### src/rtl/operand_entry_pkg.sv
`default_nettype none
// ============================================================================
// Module  : operand_entry_pkg
// Brief   : Shared key codes, state encoding and helpers for operand_entry.
// Revision: 1.0 - initial release
// ============================================================================
package operand_entry_pkg;

  localparam logic [3:0] KEY_NEG    = 4'hA;
  localparam logic [3:0] KEY_ENTER  = 4'hB;
  localparam logic [3:0] KEY_DELETE = 4'hC;

  typedef enum logic [1:0] {
    ENTRY   = 2'd0,
    CONVERT = 2'd1,
    DONE    = 2'd2
  } entry_state_t;

  // Decimal digit keys are the codes 0..9.
  function automatic logic is_digit(input logic [3:0] k);
    return (k <= 4'd9);
  endfunction

  // Largest value an entry of 'digits' decimal digits can take (10^digits - 1).
  function automatic logic [63:0] max_decimal(input int digits);
    logic [63:0] v;
    v = 64'd1;
    for (int i = 0; i < digits; i++) v = v * 64'd10;
    return v - 64'd1;
  endfunction

endpackage
`default_nettype wire

### src/rtl/operand_entry_bcd_to_bin_seq.sv
`default_nettype none
// ============================================================================
// Module  : bcd_to_bin_seq
// Brief   : Sequential BCD-to-binary converter. One digit per cycle,
//           MSB first, acc <- acc*10 + digit, OUT_W-bit unsigned arithmetic.
//           o_done flags the cycle whose edge completes the last digit and
//           o_result carries that final value during the same cycle.
// Revision: 1.0 - initial release
// ============================================================================
module bcd_to_bin_seq
  import operand_entry_pkg::*;
#(
  parameter int NUM_DIGITS = 3,
  parameter int OUT_W      = 16
) (
  input  logic                    clk,
  input  logic                    rst,
  input  logic                    i_start,
  input  logic [4*NUM_DIGITS-1:0] i_bcd,
  output logic                    o_busy,
  output logic                    o_done,
  output logic [OUT_W-1:0]        o_result
);

  localparam int c_cnt_w = (NUM_DIGITS > 1) ? $clog2(NUM_DIGITS) : 1;

  logic [4*NUM_DIGITS-1:0] r_bcd;
  logic [c_cnt_w-1:0]      r_cnt;
  logic [OUT_W-1:0]        r_acc;
  logic                    r_busy;
  logic [3:0]              w_digit;
  logic [OUT_W-1:0]        w_next;

  // r_cnt is the index of the digit consumed this cycle (MSB digit first).
  assign w_digit = 4'(r_bcd >> {r_cnt, 2'b00});
  assign w_next  = (r_acc * OUT_W'(10)) + OUT_W'(w_digit);

  // Latch the entry on start, then fold in one digit per cycle.
  always_ff @(posedge clk or posedge rst) begin
    if (rst) begin
      r_bcd  <= '0;
      r_cnt  <= '0;
      r_acc  <= '0;
      r_busy <= 1'b0;
    end else if (i_start) begin
      r_bcd  <= i_bcd;
      r_acc  <= '0;
      r_cnt  <= c_cnt_w'(NUM_DIGITS - 1);
      r_busy <= 1'b1;
    end else if (r_busy) begin
      r_acc <= w_next;
      if (r_cnt == '0) r_busy <= 1'b0;
      else             r_cnt  <= r_cnt - c_cnt_w'(1);
    end
  end

  assign o_busy   = r_busy;
  assign o_done   = r_busy && (r_cnt == '0);
  assign o_result = w_next;

endmodule
`default_nettype wire

### src/rtl/operand_entry.sv
`default_nettype none
// ============================================================================
// Module  : operand_entry
// Brief   : Keypad operand-entry controller. Collects up to NUM_DIGITS
//           decimal digits per operand (with delete), converts each entry to
//           binary and stores NUM_OPERANDS operands, then flags completion.
//           Optional macro OPERAND_ENTRY_NEG_EN enables the sign key and
//           stores negative entries in two's complement.
// Revision: 1.0 - initial release
// ============================================================================
module operand_entry
  import operand_entry_pkg::*;
#(
  parameter int NUM_DIGITS   = 3,
  parameter int NUM_OPERANDS = 2,
  parameter int OUT_W        = 16
) (
  input  logic                                                clk,
  input  logic                                                rst,
  input  logic [3:0]                                          key,
  input  logic                                                key_valid,
  output logic                                                key_ready,
  output logic [4*NUM_DIGITS-1:0]                             disp_bcd,
  output logic [$clog2(NUM_DIGITS+1)-1:0]                     disp_count,
  output logic                                                disp_neg,
  output logic [((NUM_OPERANDS > 1) ? $clog2(NUM_OPERANDS) : 1)-1:0] operand_idx,
  output logic [NUM_OPERANDS*OUT_W-1:0]                       operands,
  output logic                                                operands_valid
);

  localparam int c_bcd_w = 4 * NUM_DIGITS;
  localparam int c_cnt_w = $clog2(NUM_DIGITS + 1);
  localparam int c_idx_w = (NUM_OPERANDS > 1) ? $clog2(NUM_OPERANDS) : 1;
  localparam logic [63:0] c_max_val = max_decimal(NUM_DIGITS);
`ifdef OPERAND_ENTRY_NEG_EN
  localparam logic [63:0] c_limit = (64'd1 << (OUT_W - 1)) - 64'd1;
`else
  localparam logic [63:0] c_limit = (OUT_W >= 64) ? {64{1'b1}} : ((64'd1 << OUT_W) - 64'd1);
`endif

  // Refuse to build a configuration whose largest entry cannot be stored.
  generate
    if (c_max_val > c_limit) begin : g_width_check
      $error("operand_entry: OUT_W too narrow for NUM_DIGITS");
    end
  endgenerate

  entry_state_t         r_state;
  logic [c_bcd_w-1:0]   r_bcd;
  logic [c_cnt_w-1:0]   r_count;
  logic                 r_neg;
  logic [c_idx_w-1:0]   r_idx;
  logic [OUT_W-1:0]     r_ops [NUM_OPERANDS];
  logic                 r_valid;

  logic                 w_accept;
  logic                 w_start;
  logic                 w_conv_busy;
  logic                 w_conv_done;
  logic                 w_conv_last;
  logic [OUT_W-1:0]     w_conv_result;
  logic [OUT_W-1:0]     w_store;

  assign key_ready = (r_state == ENTRY) || (r_state == DONE);
  assign w_accept  = key_valid && key_ready;
  assign w_start   = w_accept && (r_state == ENTRY) && (key == KEY_ENTER);

  // The converter latches the entry at the enter edge, so the display
  // register is free to be cleared when the last digit lands.
  bcd_to_bin_seq #(
    .NUM_DIGITS (NUM_DIGITS),
    .OUT_W      (OUT_W)
  ) u_conv (
    .clk      (clk),
    .rst      (rst),
    .i_start  (w_start),
    .i_bcd    (r_bcd),
    .o_busy   (w_conv_busy),
    .o_done   (w_conv_done),
    .o_result (w_conv_result)
  );

  assign w_conv_last = (r_state == CONVERT) && w_conv_busy && w_conv_done;

`ifdef OPERAND_ENTRY_NEG_EN
  // Negating zero yields zero, so a "-0" entry stores 0.
  assign w_store = r_neg ? (~w_conv_result + OUT_W'(1)) : w_conv_result;
`else
  assign w_store = w_conv_result;
`endif

  // Keypad FSM, digit shift register and operand storage.
  always_ff @(posedge clk or posedge rst) begin
    if (rst) begin
      r_state <= ENTRY;
      r_bcd   <= '0;
      r_count <= '0;
      r_neg   <= 1'b0;
      r_idx   <= '0;
      r_valid <= 1'b0;
      for (int i = 0; i < NUM_OPERANDS; i++) r_ops[i] <= '0;
    end else begin
      case (r_state)
        ENTRY: begin
          if (w_accept) begin
            if (is_digit(key)) begin
              if (r_count < c_cnt_w'(NUM_DIGITS)) begin
                r_bcd   <= (r_bcd << 4) | c_bcd_w'(key);
                r_count <= r_count + c_cnt_w'(1);
              end
            end else if (key == KEY_DELETE) begin
              if (r_count != '0) begin
                r_bcd   <= r_bcd >> 4;
                r_count <= r_count - c_cnt_w'(1);
              end
            end else if (key == KEY_ENTER) begin
              r_state <= CONVERT;
`ifdef OPERAND_ENTRY_NEG_EN
            end else if (key == KEY_NEG) begin
              r_neg <= ~r_neg;
`endif
            end
          end
        end
        CONVERT: begin
          if (w_conv_last) begin
            r_ops[r_idx] <= w_store;
            r_bcd        <= '0;
            r_count      <= '0;
            r_neg        <= 1'b0;
            if (r_idx == c_idx_w'(NUM_OPERANDS - 1)) begin
              r_state <= DONE;
              r_valid <= 1'b1;
            end else begin
              r_idx   <= r_idx + c_idx_w'(1);
              r_state <= ENTRY;
            end
          end
        end
        DONE: begin
          if (w_accept && (key == KEY_ENTER)) begin
            r_idx   <= '0;
            r_valid <= 1'b0;
            r_state <= ENTRY;
            for (int i = 0; i < NUM_OPERANDS; i++) r_ops[i] <= '0;
          end
        end
        default: begin
          r_state <= ENTRY;
          r_bcd   <= '0;
          r_count <= '0;
          r_neg   <= 1'b0;
          r_idx   <= '0;
          r_valid <= 1'b0;
          for (int i = 0; i < NUM_OPERANDS; i++) r_ops[i] <= '0;
        end
      endcase
    end
  end

  // Flatten operand storage onto the output bus, operand i at [i*OUT_W +: OUT_W].
  generate
    for (genvar g = 0; g < NUM_OPERANDS; g++) begin : g_flat
      assign operands[g*OUT_W +: OUT_W] = r_ops[g];
    end
  endgenerate

  assign disp_bcd       = r_bcd;
  assign disp_count     = r_count;
  assign disp_neg       = r_neg;
  assign operand_idx    = r_idx;
  assign operands_valid = r_valid;

endmodule
`default_nettype wire
### config.mk
export PLATFORM = ihp-sg13g2
export DESIGN_NAME = operand_entry
export DESIGN_NICKNAME = d
export VERILOG_FILES = /design/src/rtl/operand_entry_pkg.sv /design/src/rtl/operand_entry_bcd_to_bin_seq.sv /design/src/rtl/operand_entry.sv
export SDC_FILE = /design/constraint.sdc
export NUM_CORES = 1
export LEC_CHECK = 0
export BUFFER_PORTS_ARGS = -buffer_cell sg13g2_buf_2
export CAP_MARGIN = 0
export CORE_ASPECT_RATIO = 1.5
export CORE_MARGIN = 17
export CORE_UTILIZATION = 38
export DETAILED_ROUTE_END_ITERATION = 8
export GPL_TIMING_DRIVEN = 0
export PLACE_DENSITY_LB_ADDON = 0.12
export SYNTH_ARGS = -nofsm -noshare
export SYNTH_HDL_FRONTEND = slang
export SYNTH_SLANG_ARGS = --single-unit
### constraint.sdc
create_clock -name clk -period 2.6 [get_ports clk]
set_clock_uncertainty 0.1 [all_clocks]
set_input_delay 0.26 -clock clk [delete_from_list [all_inputs] [get_ports clk]]
set_output_delay 0.26 -clock clk [all_outputs]
set_load 0.02 [all_outputs]
Word level (Yosys, flattened, before mapping). Cells that the tools add are included.

Register bits: 82. Bits in latches: 0. RAM bits: 0. Bits in read-only memories: 0. Logic and storage cells: 108. Memories kept: 0.

Add/subtract/negate cells: 5. Multipliers: 1. Divide/modulo/power cells: 0. Magnitude comparators: 4. Equal/unequal tests: 15. Shift operators: 1. Muxes and demuxes: 45. Bitwise logic cells: 5. Reduce and logical (&&, ||, !) cells: 20.

Operator list (count): $pmux 32 s3 (1); $mux 12 (6); $mux 32 (2); $mux 16 (3); $pmux 12 s3 (1); $bwmux 32 (1); $mux 2 (16); $add 16x4->16 (1); $demux 16 s1 (1); $mul 16x3->15 const B (1); $or 12x4->12 (1); $pmux 2 s3 (2); $reduce_and 6->1 (2); $shr 12x4->4 (1); $ne 2x2->1 const B (5); $mux 1 (9); $eq 4x4->1 const B (2); $logic_and 1x1->1 (8); $ne 2x1->1 const B (3); $ne 3x1->1 const B (2); $pmux 1 s3 (2); $le 4x4->1 const B (1); $logic_not 2->1 (2); $reduce_and 2->1 (2); other kinds (17) (21).

Longest topological paths before layout. Gate-level depths: netlist of the first run.

Depth after elaboration: 8. Gate-level depth with buffers: 12. Mapped depth without buffers: 9.

Cells and area by module. Synthesis of the first run repeated with hierarchy kept, for this count alone.

Cells, all modules: 614. Area total of the unflattened synthesis: 9763.0 um2.

Modules (own cells, without submodules): bcd_to_bin_seq (times used 1, cells an instance 401, area an instance 5336.0 um2, sequential area each 1469.7 um2); operand_entry (times used 1, cells an instance 213, area an instance 4427.0 um2, sequential area each 2449.4 um2).

Worst setup path after synthesis of the first run. Ideal clock, no wire load.

Path type: reg-to-reg. Start point: reg u_conv.r_cnt[1]. End point: reg u_conv.r_acc[14]. Arrival: 1.561 ns. Required time: 2.371 ns. Setup slack: 0.810 ns. Stages on the path, launching flop included: 10. Clock period less this slack: 1.790 ns. Cell sequence: dfrbpq_1 mux2_1 mux2_2 a21o_1 a221oi_1 nor4_2 nand4_1 nor3_2 xnor2_1 a21oi_1.

Longest elaborated chain between the ends: 4.

RTL lines: from (decl) (line operand_entry_bcd_to_bin_seq.sv:28) `logic [c_cnt_w-1:0] r_cnt;`; from (signal assigned) (line operand_entry_bcd_to_bin_seq.sv:48) `r_cnt <= c_cnt_w'(NUM_DIGITS - 1);`; from (signal assigned) (line operand_entry_bcd_to_bin_seq.sv:53) `else r_cnt <= r_cnt - c_cnt_w'(1);`; $shr 12x4->4 (line operand_entry_bcd_to_bin_seq.sv:35) `assign w_digit = 4'(r_bcd >> {r_cnt, 2'b00});`; $add 16x4->16 (line operand_entry_bcd_to_bin_seq.sv:36) `assign w_next = (r_acc * OUT_W'(10)) + OUT_W'(w_digit);`; $mux 16 (line operand_entry_bcd_to_bin_seq.sv:50) `end else if (r_busy) begin`; $mux 16 (line operand_entry_bcd_to_bin_seq.sv:45) `end else if (i_start) begin`; to (signal assigned) (line operand_entry_bcd_to_bin_seq.sv:51) `r_acc <= w_next;`; to (decl) (line operand_entry_bcd_to_bin_seq.sv:29) `logic [OUT_W-1:0] r_acc;`.

No other way between the ends. The select of a mux whose other input is x is not followed. A chain may end at the register's enable or synchronous reset.

Worst setup path after layout of the first run.
Start point: reg u_conv.r_acc[5]. End point: reg r_ops, in the netlist operands[14].

Longest elaborated chain between the ends: 5.

RTL lines: $mul 16x3->15 (line operand_entry_bcd_to_bin_seq.sv:36); $add 16x4->16 (line operand_entry_bcd_to_bin_seq.sv:36); $bwmux 32 (line operand_entry.sv:127) `r_ops[r_idx] <= w_store;`; $mux 32 (line operand_entry.sv:126) `if (w_conv_last) begin`; $pmux 32 s3 (line operand_entry.sv:103) `case (r_state)`; to (signal, indexed assignment) (line operand_entry.sv:127); to (decl) (line operand_entry.sv:53) `logic [OUT_W-1:0] r_ops [NUM_OPERANDS];`.

No other way between the ends. The select of a mux whose other input is x is not followed.

==> results of run 1 <==
cells in the mapped netlist, drive strengths merged:
master	instances	area, µm²
o21ai	103	934.4
nand2	97	704.0
dfrbpq	80	3919
buf	52	611.5
nor2	38	279.4
xnor2	36	522.5
mux2	29	528.0
a21oi	23	208.7
inv	21	116.1
a221oi	17	246.8
nor3	14	134.3
a22oi	11	119.3
nand2b	11	99.79
nand4	11	119.8
nor2b	11	103.4
and2	10	90.72
nand3	9	81.65
or2	8	72.58
xor2	7	101.6
a21o	5	63.50
nand3b	5	63.50
and3	4	50.80
nor4	3	43.55
or3	2	25.40
or4	2	29.03
and4	1	14.52
tielo	1	7.258
critical path, delay by kind of cell, from the launching register on:
kind	cells	cell delay (ns)
buffers and inverters	7	0.88
and+or+nand+nor	2	0.33
xor gates and xnor gates	2	0.31
AOI/OAI and AO/OA	4	0.53
DFF	1	0.19
report_power, final:
group          internal [mW]  switching [mW]  total, mW
logic                   1.27            1.97       3.24
registers               2.35           0.207       2.56
clock network          0.919           0.390       1.31
cell families after synthesis:
family | share of synthesized area (%)
buffers and inverters | 7.831
XOR/XNOR | 6.718
flip-flops | 42.18
multiplexers | 5.683
AO/OA/AOI/OAI | 16.93
other | 0.07811
AND/OR/NAND/NOR | 20.58
stage by stage:
stage | util (%) | worst slack [ns] | hold WS, ns
after floorplan | - | 0.6442 | 0.1823
after global placement | 40.72 | 0.05415 | 0.1733
after detailed placement | 42.32 | -0.02826 | 0.1764
after CTS | 45.54 | 0.05397 | 0.1380
after global routing | 45.68 | 0.005197 | 0.1543
final | 45.68 | 0.1260 | 0.1620
cell type report:
class | count | area, µm² | share of cell area [%]
multi-input combinational | 457 | 4645 | 42.29
buffer | 52 | 611.5 | 5.567
clock buffer | 17 | 749.3 | 6.823
tie | 1 | 7.258 | 0.06608
timing repair buffer | 113 | 932.6 | 8.492
inverter | 21 | 117.9 | 1.074
sequential | 80 | 3919 | 35.68
metal layers:
layer	GRT usage, %	up-vias
Metal2	23.05	2338
Metal1	-	2429
Metal3	10.71	193
Metal4	0.2597	0
Metal5	0	-
what timing repair did:
| item | in CTS | in global routing |
|---|---|---|
| pin swaps | 2 | 3 |
| hold endpoints to repair | 0 | 0 |
| setup endpoints to repair | 3 | 11 |
| setup buffers | 2 | 3 |
| gates resized for setup | 1 | 5 |
state kept, by name (all words and copies together) (netlist names):
signal          count
operands           32
u_conv.r_acc       15
disp_bcd           12
u_conv.r_bcd       12
disp_count          2
r_state             2
u_conv.r_cnt        2
operand_idx         1
operands_valid      1
u_conv.o_busy       1
worst paths after layout:
| kind | slack (ns) | end |
|---|---|---|
| min in group asynchronous | 0.24 | u_conv.r_acc[9] |
| setup reg to reg | 0.13 | operands[14] |
| hold reg to reg | 0.18 | operands[5] |
| hold / removal | 0.16 | disp_count[1] |
| setup / recovery | 0.13 | operands[14] |
| max in group asynchronous | 1.48 | operands[17] |
==> flow_metrics.py, run 1 <==
metrics = {
    "run_status": {
        "outcome": "complete, but fails checks",
        "violations": "max-fanout violations",
    },
    "setup_path": {
        "worstSetupStartpoint": "u_conv.r_acc[5]",
        "cpMaxStageDelayCell": "o21ai_1",
        "critPathLaunchType": "flip-flop",
        "cp_common_cell": "buf_2",
        "arrival_ns": 2.54,
        "path_class": "reg -> reg",
        "r2r_start": "u_conv.r_acc[5]",
        "r2r_cells": 15,
        "worstSetupEndpointType": "flip-flop",
        "critical_path.max_stage_delay_ns": 0.23,
        "cp_max_fo": 8,
        "cp_cell_sequence": "buf_8, buf_4, buf_1, buf_8, buf_2, a21oi_1, o21ai_1, a22oi_1, xnor2_1, nand4_1, buf_2, nor3_2, xnor2_1, buf_2, o21ai_1",
        "required_ns": 2.67,
    },
    "global_route": {
        "grt_pass1_wl_um": 33440,
        "overflow": 0,
        "antenna_found_initial": 0,
        "grt_max_degree": 17,
        "grt_pass1_vias": 4783,
        "grt_use_total_pct": 8.150,
    },
    "cells_and_area": {
        "area_growth_pct": 18.20,
        "final_common_cell": "o21ai_1",
        "fin_nets": 750,
        "drive_above_1_share_pct": 15.38,
        "stdcell_count": 741,
        "n_antenna_cell": 0,
        "design_area_um2": 10980,
        "fillers": 1475,
        "mostFrequentLayoutCells": "103 x o21ai_1, 97 x nand2_1, 80 x dfrbpq_1, 77 x buf_1, 72 x buf_2",
    },
    "worst_hold_path": {
        "whs_path_depth": 5,
        "worstHoldStart": "key_valid",
        "hold_path_class": "in -> reg",
    },
    "route": {
        "routed.top_layer": "Metal4",
        "drt-pass1-iter-count": 5,
        "viasPerCell": 6.694,
        "drc": 0,
        "metal2Wirelength_um": 12250,
        "num_vias": 4960,
        "metal3_length_um": 8232,
        "drtAntennaViolNets": 0,
        "drt_iter0_drc": 303,
        "wl_per_cell_um": 29.38,
        "metal4_length_um": 1281,
        "wl_um": 21770,
    },
    "pwr": {
        "p_leak_nw": 879.8,
        "power.density_nw_per_um2": 647.6,
        "power_mw": 7.113,
        "irDropWorstVdd_mv": 7.462,
    },
    "yosys": {
        "synth_area_um2": 9292,
        "ys_warn_count": 1,
        "synth_fp_nets": 618,
        "synth-seq-cells": 80,
        "yosys.cell_types.count": 37,
        "syn-mean-instance-area_um2": 15.21,
        "synth-seq-area-share_pct": 42.18,
        "netlist_instances": 611,
    },
    "clock_tree": {
        "cts.sinks": 80,
        "clock_latency_ns": 0.29,
        "cts_buffers": 17,
        "htreeDepth": 4,
        "tritoncts": "built",
        "path_clk_slew_ns": 0.03,
        "clock_tree.root_cell": "buf_8",
        "hold_buffers": 0,
        "clock_path_buffers": 2,
    },
    "floorplan": {
        "ios": 57,
        "design.core.area_um2": 24040,
        "dieHeight_um": 225.5,
        "initial_core_util_pct": 38.65,
        "tap_cells": 0,
        "rows": 50,
        "die_w_um": 161.7,
        "dieArea_um2": 36460,
    },
    "timing": {
        "hold_violations": 0,
        "slew_headroom_pct": 85.23,
        "timing.fmax_mhz": 404.2,
        "fin_tns_setup_ns": 0,
        "finalMaxSlewViolations": 0,
        "post-route-period-util_pct": 95.16,
        "drv_fanout": 1,
        "rsz0062_at_grt": "false",
        "worst_slew_pin_slew_ns": 0.3705,
        "setup_viol": 0,
        "period_needed_ns": 2.474,
    },
    "place": {
        "dpl_cell_area_um2": 10180,
        "dp_cells": 719,
        "io_buffer_count": 55,
        "dp_hpwl_um": 17300,
        "gp_congestion": 0.5240,
    },
    "run": {
        "maxCapViolCount": 0,
    },
}
(Power assumes the default switching activity.)
==> run 2, diff against run 1 <==
CORE_MARGIN = 20   (was 17)
==> flow_metrics.py, run 2 (same netlist as run 1, synthesis figures left out) <==
metrics = {
    "pwr": {
        "p_leak_nw": 848.4,
        "irDropWorstVdd_mv": 6.953,
        "power.density_nw_per_um2": 646.5,
    },
    "timing": {
        "setup_ws_ns": 0.1821,
        "hold_violations": 0,
        "worst_slew_pin_slew_ns": 0.3796,
        "finalMaxSlewViolations": 0,
        "rsz0062_at_grt": "false",
        "slew_headroom_pct": 84.86,
        "fin_tns_setup_ns": 0,
        "drv_fanout": 1,
        "post-route-period-util_pct": 93.00,
        "timing.fmax_mhz": 413.6,
        "period_needed_ns": 2.418,
        "setup_viol": 0,
    },
    "clock_tree": {
        "cts.sinks": 80,
        "clock_latency_ns": 0.29,
        "htreeDepth": 4,
        "clock_path_buffers": 2,
        "hold_buffers": 0,
        "clock_tree.root_cell": "buf_8",
        "tritoncts": "built",
        "path_clk_slew_ns": 0.03,
        "cts_buffers": 17,
    },
    "place": {
        "gp_congestion": 0.5259,
        "dp_slack_ns": -0.06173,
        "dpl_cell_area_um2": 10180,
        "dp_hpwl_um": 17480,
        "io_buffer_count": 55,
    },
    "setup_path": {
        "setup.worst_path.end": "operands[14]",
        "path_class": "reg -> reg",
        "required_ns": 2.67,
        "critical_path.max_stage_delay_ns": 0.20,
        "cp_cell_sequence": "buf_8, buf_4, buf_1, buf_8, buf_2, a221oi_1, o21ai_1, nand3_1, nor4_2, nand4_1, buf_2, nor3_2, xnor2_1, buf_1, o21ai_1",
        "r2r_cells": 15,
        "cp_max_fo": 8,
        "worstSetupEndpointType": "flip-flop",
        "r2r_start": "u_conv.r_acc[5]",
        "critPathLaunchType": "flip-flop",
        "worstSetupStartpoint": "u_conv.r_acc[5]",
        "reg2reg_to": "operands[14]",
        "arrival_ns": 2.49,
        "cpMaxStageDelayCell": "nor4_2",
        "reg2reg_slack_ns": 0.18,
    },
    "floorplan": {
        "design.core.area_um2": 23560,
        "tap_cells": 0,
        "dieHeight_um": 231.5,
        "ios": 57,
        "dieArea_um2": 38820,
        "rows": 49,
        "die_w_um": 167.7,
        "initial_core_util_pct": 39.44,
    },
    "global_route": {
        "grt_pass1_wl_um": 33720,
        "antenna_found_initial": 0,
        "grt_pass1_vias": 4842,
        "grt_max_degree": 17,
        "grt_use_total_pct": 7.700,
        "overflow": 0,
    },
    "route": {
        "drt-pass1-iter-count": 5,
        "viasPerCell": 6.544,
        "drc": 0,
        "drtAntennaViolNets": 0,
        "wl_um": 21840,
        "metal4_length_um": 1236,
        "metal2Wirelength_um": 12340,
        "metal3_length_um": 8264,
        "num_vias": 4849,
        "wl_per_cell_um": 29.48,
        "drt_iter0_drc": 228,
        "routed.top_layer": "Metal4",
    },
    "cells_and_area": {
        "n_antenna_cell": 0,
        "mostFrequentLayoutCells": "103 x o21ai_1, 97 x nand2_1, 80 x dfrbpq_1, 78 x buf_1, 71 x buf_2",
        "final_common_cell": "o21ai_1",
        "area_growth_pct": 18.16,
        "design_area_um2": 10980,
        "largest_reg_flops": 32,
        "drive_above_1_share_pct": 15.11,
        "fin_nets": 750,
    },
    "run_status": {
        "violations": "max-fanout violations",
        "outcome": "complete, but fails checks",
    },
    "worst_hold_path": {
        "worstHoldStart": "key_valid",
        "hold_path_class": "in -> reg",
    },
    "run": {
        "maxCapViolCount": 0,
    },
}
==> run 2: cell count changes in the layout (fill, tap and decap cells not counted) <==
cell	change
buf_2	-1
inv_1	+1
buf_1	+1
inv_2	-1
==> run 2: how the worst min path moves through the flow <==
| stage | cells past startpoint | endpoint | slack (ns) |
|---|---|---|---|
| 3_5_place_dp | 2 | operands[29] | 0.18 |
| 4_1_cts | 5 | disp_count[1] | 0.12 |
| 2_1_floorplan | 2 | u_conv.r_bcd[4] | 0.18 |
| 6_report | 5 | disp_count[1] | 0.15 |
| 3_3_place_gp | 2 | operands[11] | 0.17 |
| 5_1_grt | 5 | disp_count[1] | 0.16 |
==> run 2: repair_timing <==
| item | in CTS | in global routing |
|---|---|---|
| setup buffers | 2 | 3 |
| setup endpoints to repair | 6 | 11 |
| resized for setup | 1 | 5 |
| pin swaps | 2 | 5 |
==> run 2: where the power goes <==
group | switching [mW] | total, mW | internal [mW]
sequential | 0.203 | 2.56 | 2.35
combinational | 1.95 | 3.23 | 1.27
clock | 0.393 | 1.31 | 0.919
total | 2.55 | 7.10 | 4.55
==> run 2: layer usage <==
metal   GRT usage (%)  up-vias
Metal5              0        -
Metal2          21.34     2253
Metal3          10.22      165
Metal4         0.6238        0
Metal1              -     2431
==> run 2: worst max-delay path, delay by kind of cell, from the launching register on <==
kind | cells | cell delay (ns)
XOR/XNOR | 1 | 0.15
AND/OR/NAND/NOR | 4 | 0.66
flip-flops | 1 | 0.18
buffers and inverters | 7 | 0.90
AO/OA/AOI/OAI | 3 | 0.30
==> run 2: final cells by class <==
cell class	instances	area [µm²]
plain buffers	52	611.5
clock buffers	17	749.3
fillers	1454	12580
inverters	21	116.1
multi-input cells	457	4645
flip-flops and latches	80	3919
tie cells	1	7.258
repair buffers	113	930.8
==> run 2: stage by stage <==
step                util (%)  instances  power (mW)  hold WS (ns)
global placement       41.56        666       5.605        0.1724
global route           46.60        741       7.526        0.1587
finish                 46.60        741       7.097        0.1466
detailed placement     43.19        719       5.756        0.1791
CTS                    46.47        738       7.094        0.1212
floorplan                  -        611       4.743        0.1823
==> run 3, diff against run 2 <==
clock period = 2.92 ns   (was 2.6 ns; I/O delays follow)
==> flow_metrics.py, run 3 (same netlist as run 1, synthesis figures left out) <==
metrics = {
    "route": {
        "drc": 0,
        "num_vias": 4841,
        "wl_per_cell_um": 29.59,
        "wl_um": 21780,
        "viasPerCell": 6.577,
        "drt-pass1-iter-count": 4,
        "drt_iter0_drc": 239,
        "drtAntennaViolNets": 0,
    },
    "timing": {
        "finalMaxSlewViolations": 0,
        "hold_ws_ns": 0.1788,
        "period_needed_ns": 2.685,
        "fin_tns_setup_ns": 0,
        "rsz0062_at_grt": "false",
        "hold_violations": 0,
        "worst_slew_pin_slew_ns": 0.3804,
        "slew_headroom_pct": 84.83,
        "timing.fmax_mhz": 372.5,
        "setup_viol": 0,
        "post-route-period-util_pct": 91.94,
        "drv_fanout": 1,
    },
    "clock_tree": {
        "cts_buffers": 17,
        "hold_buffers": 0,
        "cts.sinks": 80,
        "htreeDepth": 4,
        "clock_path_buffers": 2,
        "tritoncts": "built",
        "clock_latency_ns": 0.29,
        "path_clk_slew_ns": 0.03,
        "clock_tree.root_cell": "buf_8",
        "cts_resized": 0,
        "cts_setup_buffers": 0,
    },
    "setup_path": {
        "r2r_cells": 13,
        "critPathLaunchType": "flip-flop",
        "arrival_ns": 2.75,
        "worstSetupEndpointType": "flip-flop",
        "cp_max_fo": 8,
        "required_ns": 2.99,
        "path_class": "reg -> reg",
    },
    "global_route": {
        "grt_use_total_pct": 7.690,
        "grt_pass1_vias": 4829,
        "grt_max_degree": 17,
        "grt_pass1_wl_um": 33670,
        "antenna_found_initial": 0,
        "overflow": 0,
    },
    "floorplan": {
        "rows": 49,
        "tap_cells": 0,
        "dieHeight_um": 231.5,
        "ios": 57,
        "dieArea_um2": 38820,
        "die_w_um": 167.7,
        "initial_core_util_pct": 39.44,
        "design.core.area_um2": 23560,
    },
    "worst_hold_path": {
        "whs_path_depth": 5,
        "hold_path_class": "in -> reg",
    },
    "pwr": {
        "power_mw": 6.299,
        "power.density_nw_per_um2": 576.6,
        "p_sw_share_pct": 36.06,
        "pwr-share-comb_pct": 45.3,
        "irDropWorstVdd_mv": 6.091,
        "p_leak_nw": 852.4,
        "p_seq_share_pct": 36.1,
        "p_switching_mw": 2.271,
        "clkPwrFrac_pct": 18.5,
        "internal_power_mw": 4.027,
    },
    "place": {
        "gp_congestion": 0.5259,
        "io_buffer_count": 55,
        "dp_cells": 719,
        "dp_hpwl_um": 17480,
    },
    "cells_and_area": {
        "fin_nets": 745,
        "drive_above_1_share_pct": 14.27,
        "stdcell_count": 736,
        "finish.utilization_pct": 46.37,
        "area_growth_pct": 17.57,
        "largest_reg_flops": 32,
        "mostFrequentLayoutCells": "103 x o21ai_1, 97 x nand2_1, 80 x dfrbpq_1, 79 x buf_1, 65 x buf_2",
        "final_common_cell": "o21ai_1",
        "n_antenna_cell": 0,
    },
    "run_status": {
        "outcome": "complete, but fails checks",
        "violations": "max-fanout violations",
    },
    "run": {
        "maxCapViolCount": 0,
    },
}
[run 3: changes by cell type in the layout (fill, tap and decap cells not counted), sizes merged]
cell  change
buf       -5
[run 3: worst paths after layout]
kind / slack (ns) / from / to
min reg2reg: 0.18 / operands[11] / operands[11]
max: 0.24 / u_conv.r_acc[5] / u_conv.r_acc[14]
min in group asynchronous: 0.44 / rst / u_conv.r_cnt[0]
max reg2reg: 0.24 / u_conv.r_acc[5] / u_conv.r_acc[14]
max in group asynchronous: 1.71 / rst / u_conv.r_bcd[6]
min: 0.18 / key_valid / disp_count[1]
[run 3: cell type report]
| type | instances | area [µm²] |
|---|---|---|
| Fill cell | 1450 | 12640 |
| Multi-Input combinational cell | 457 | 4638 |
| Sequential cell | 80 | 3919 |
| Timing Repair Buffer | 108 | 883.6 |
| Clock buffer | 17 | 749.3 |
| Buffer | 52 | 611.5 |
| Inverter | 21 | 116.1 |
| Tie cell | 1 | 7.258 |
[run 3: metrics by stage]
step / setup slack [ns] / area (µm²)
2_1_floorplan: 0.9322 / 9292
5_1_grt: 0.05081 / 10920
3_5_place_dp: 0.2583 / 10180
6_report: 0.2353 / 10920
3_3_place_gp: 0.3252 / 9791
4_1_cts: 0.2415 / 10920
[run 3: power by group through the flow]
stage / logic (mW) / clock network (mW) / registers, mW
finish: 2.85 / 1.17 / 2.28
CTS: 2.85 / 1.18 / 2.28
floorplan: 1.81 / 0 / 2.41
detailed placement: 2.83 / 0 / 2.29
global route: 3.13 / 1.22 / 2.32
global placement: 2.70 / 0 / 2.29
[run 3: critical path, stage by stage (launching register included)]
cell	delay [ns]
dfrbpq_1	0.18
buf_8	0.09
buf_4	0.09
buf_1	0.20
buf_8	0.14
buf_1	0.22
a221oi_1	0.10
o21ai_1	0.13
nand3_1	0.17
nor4_2	0.26
nand4_1	0.32
nor3_2	0.23
xnor2_1	0.23
a21oi_1	0.11
[run 3: layer usage]
layer / vias to the layer above / wire length (µm) / GRT usage (%)
Metal5: - / 3 / 0
Metal4: 2 / 1176 / 0.6238
Metal3: 171 / 8238 / 10.20
Metal2: 2245 / 12360 / 21.31
Metal1: 2423 / - / -
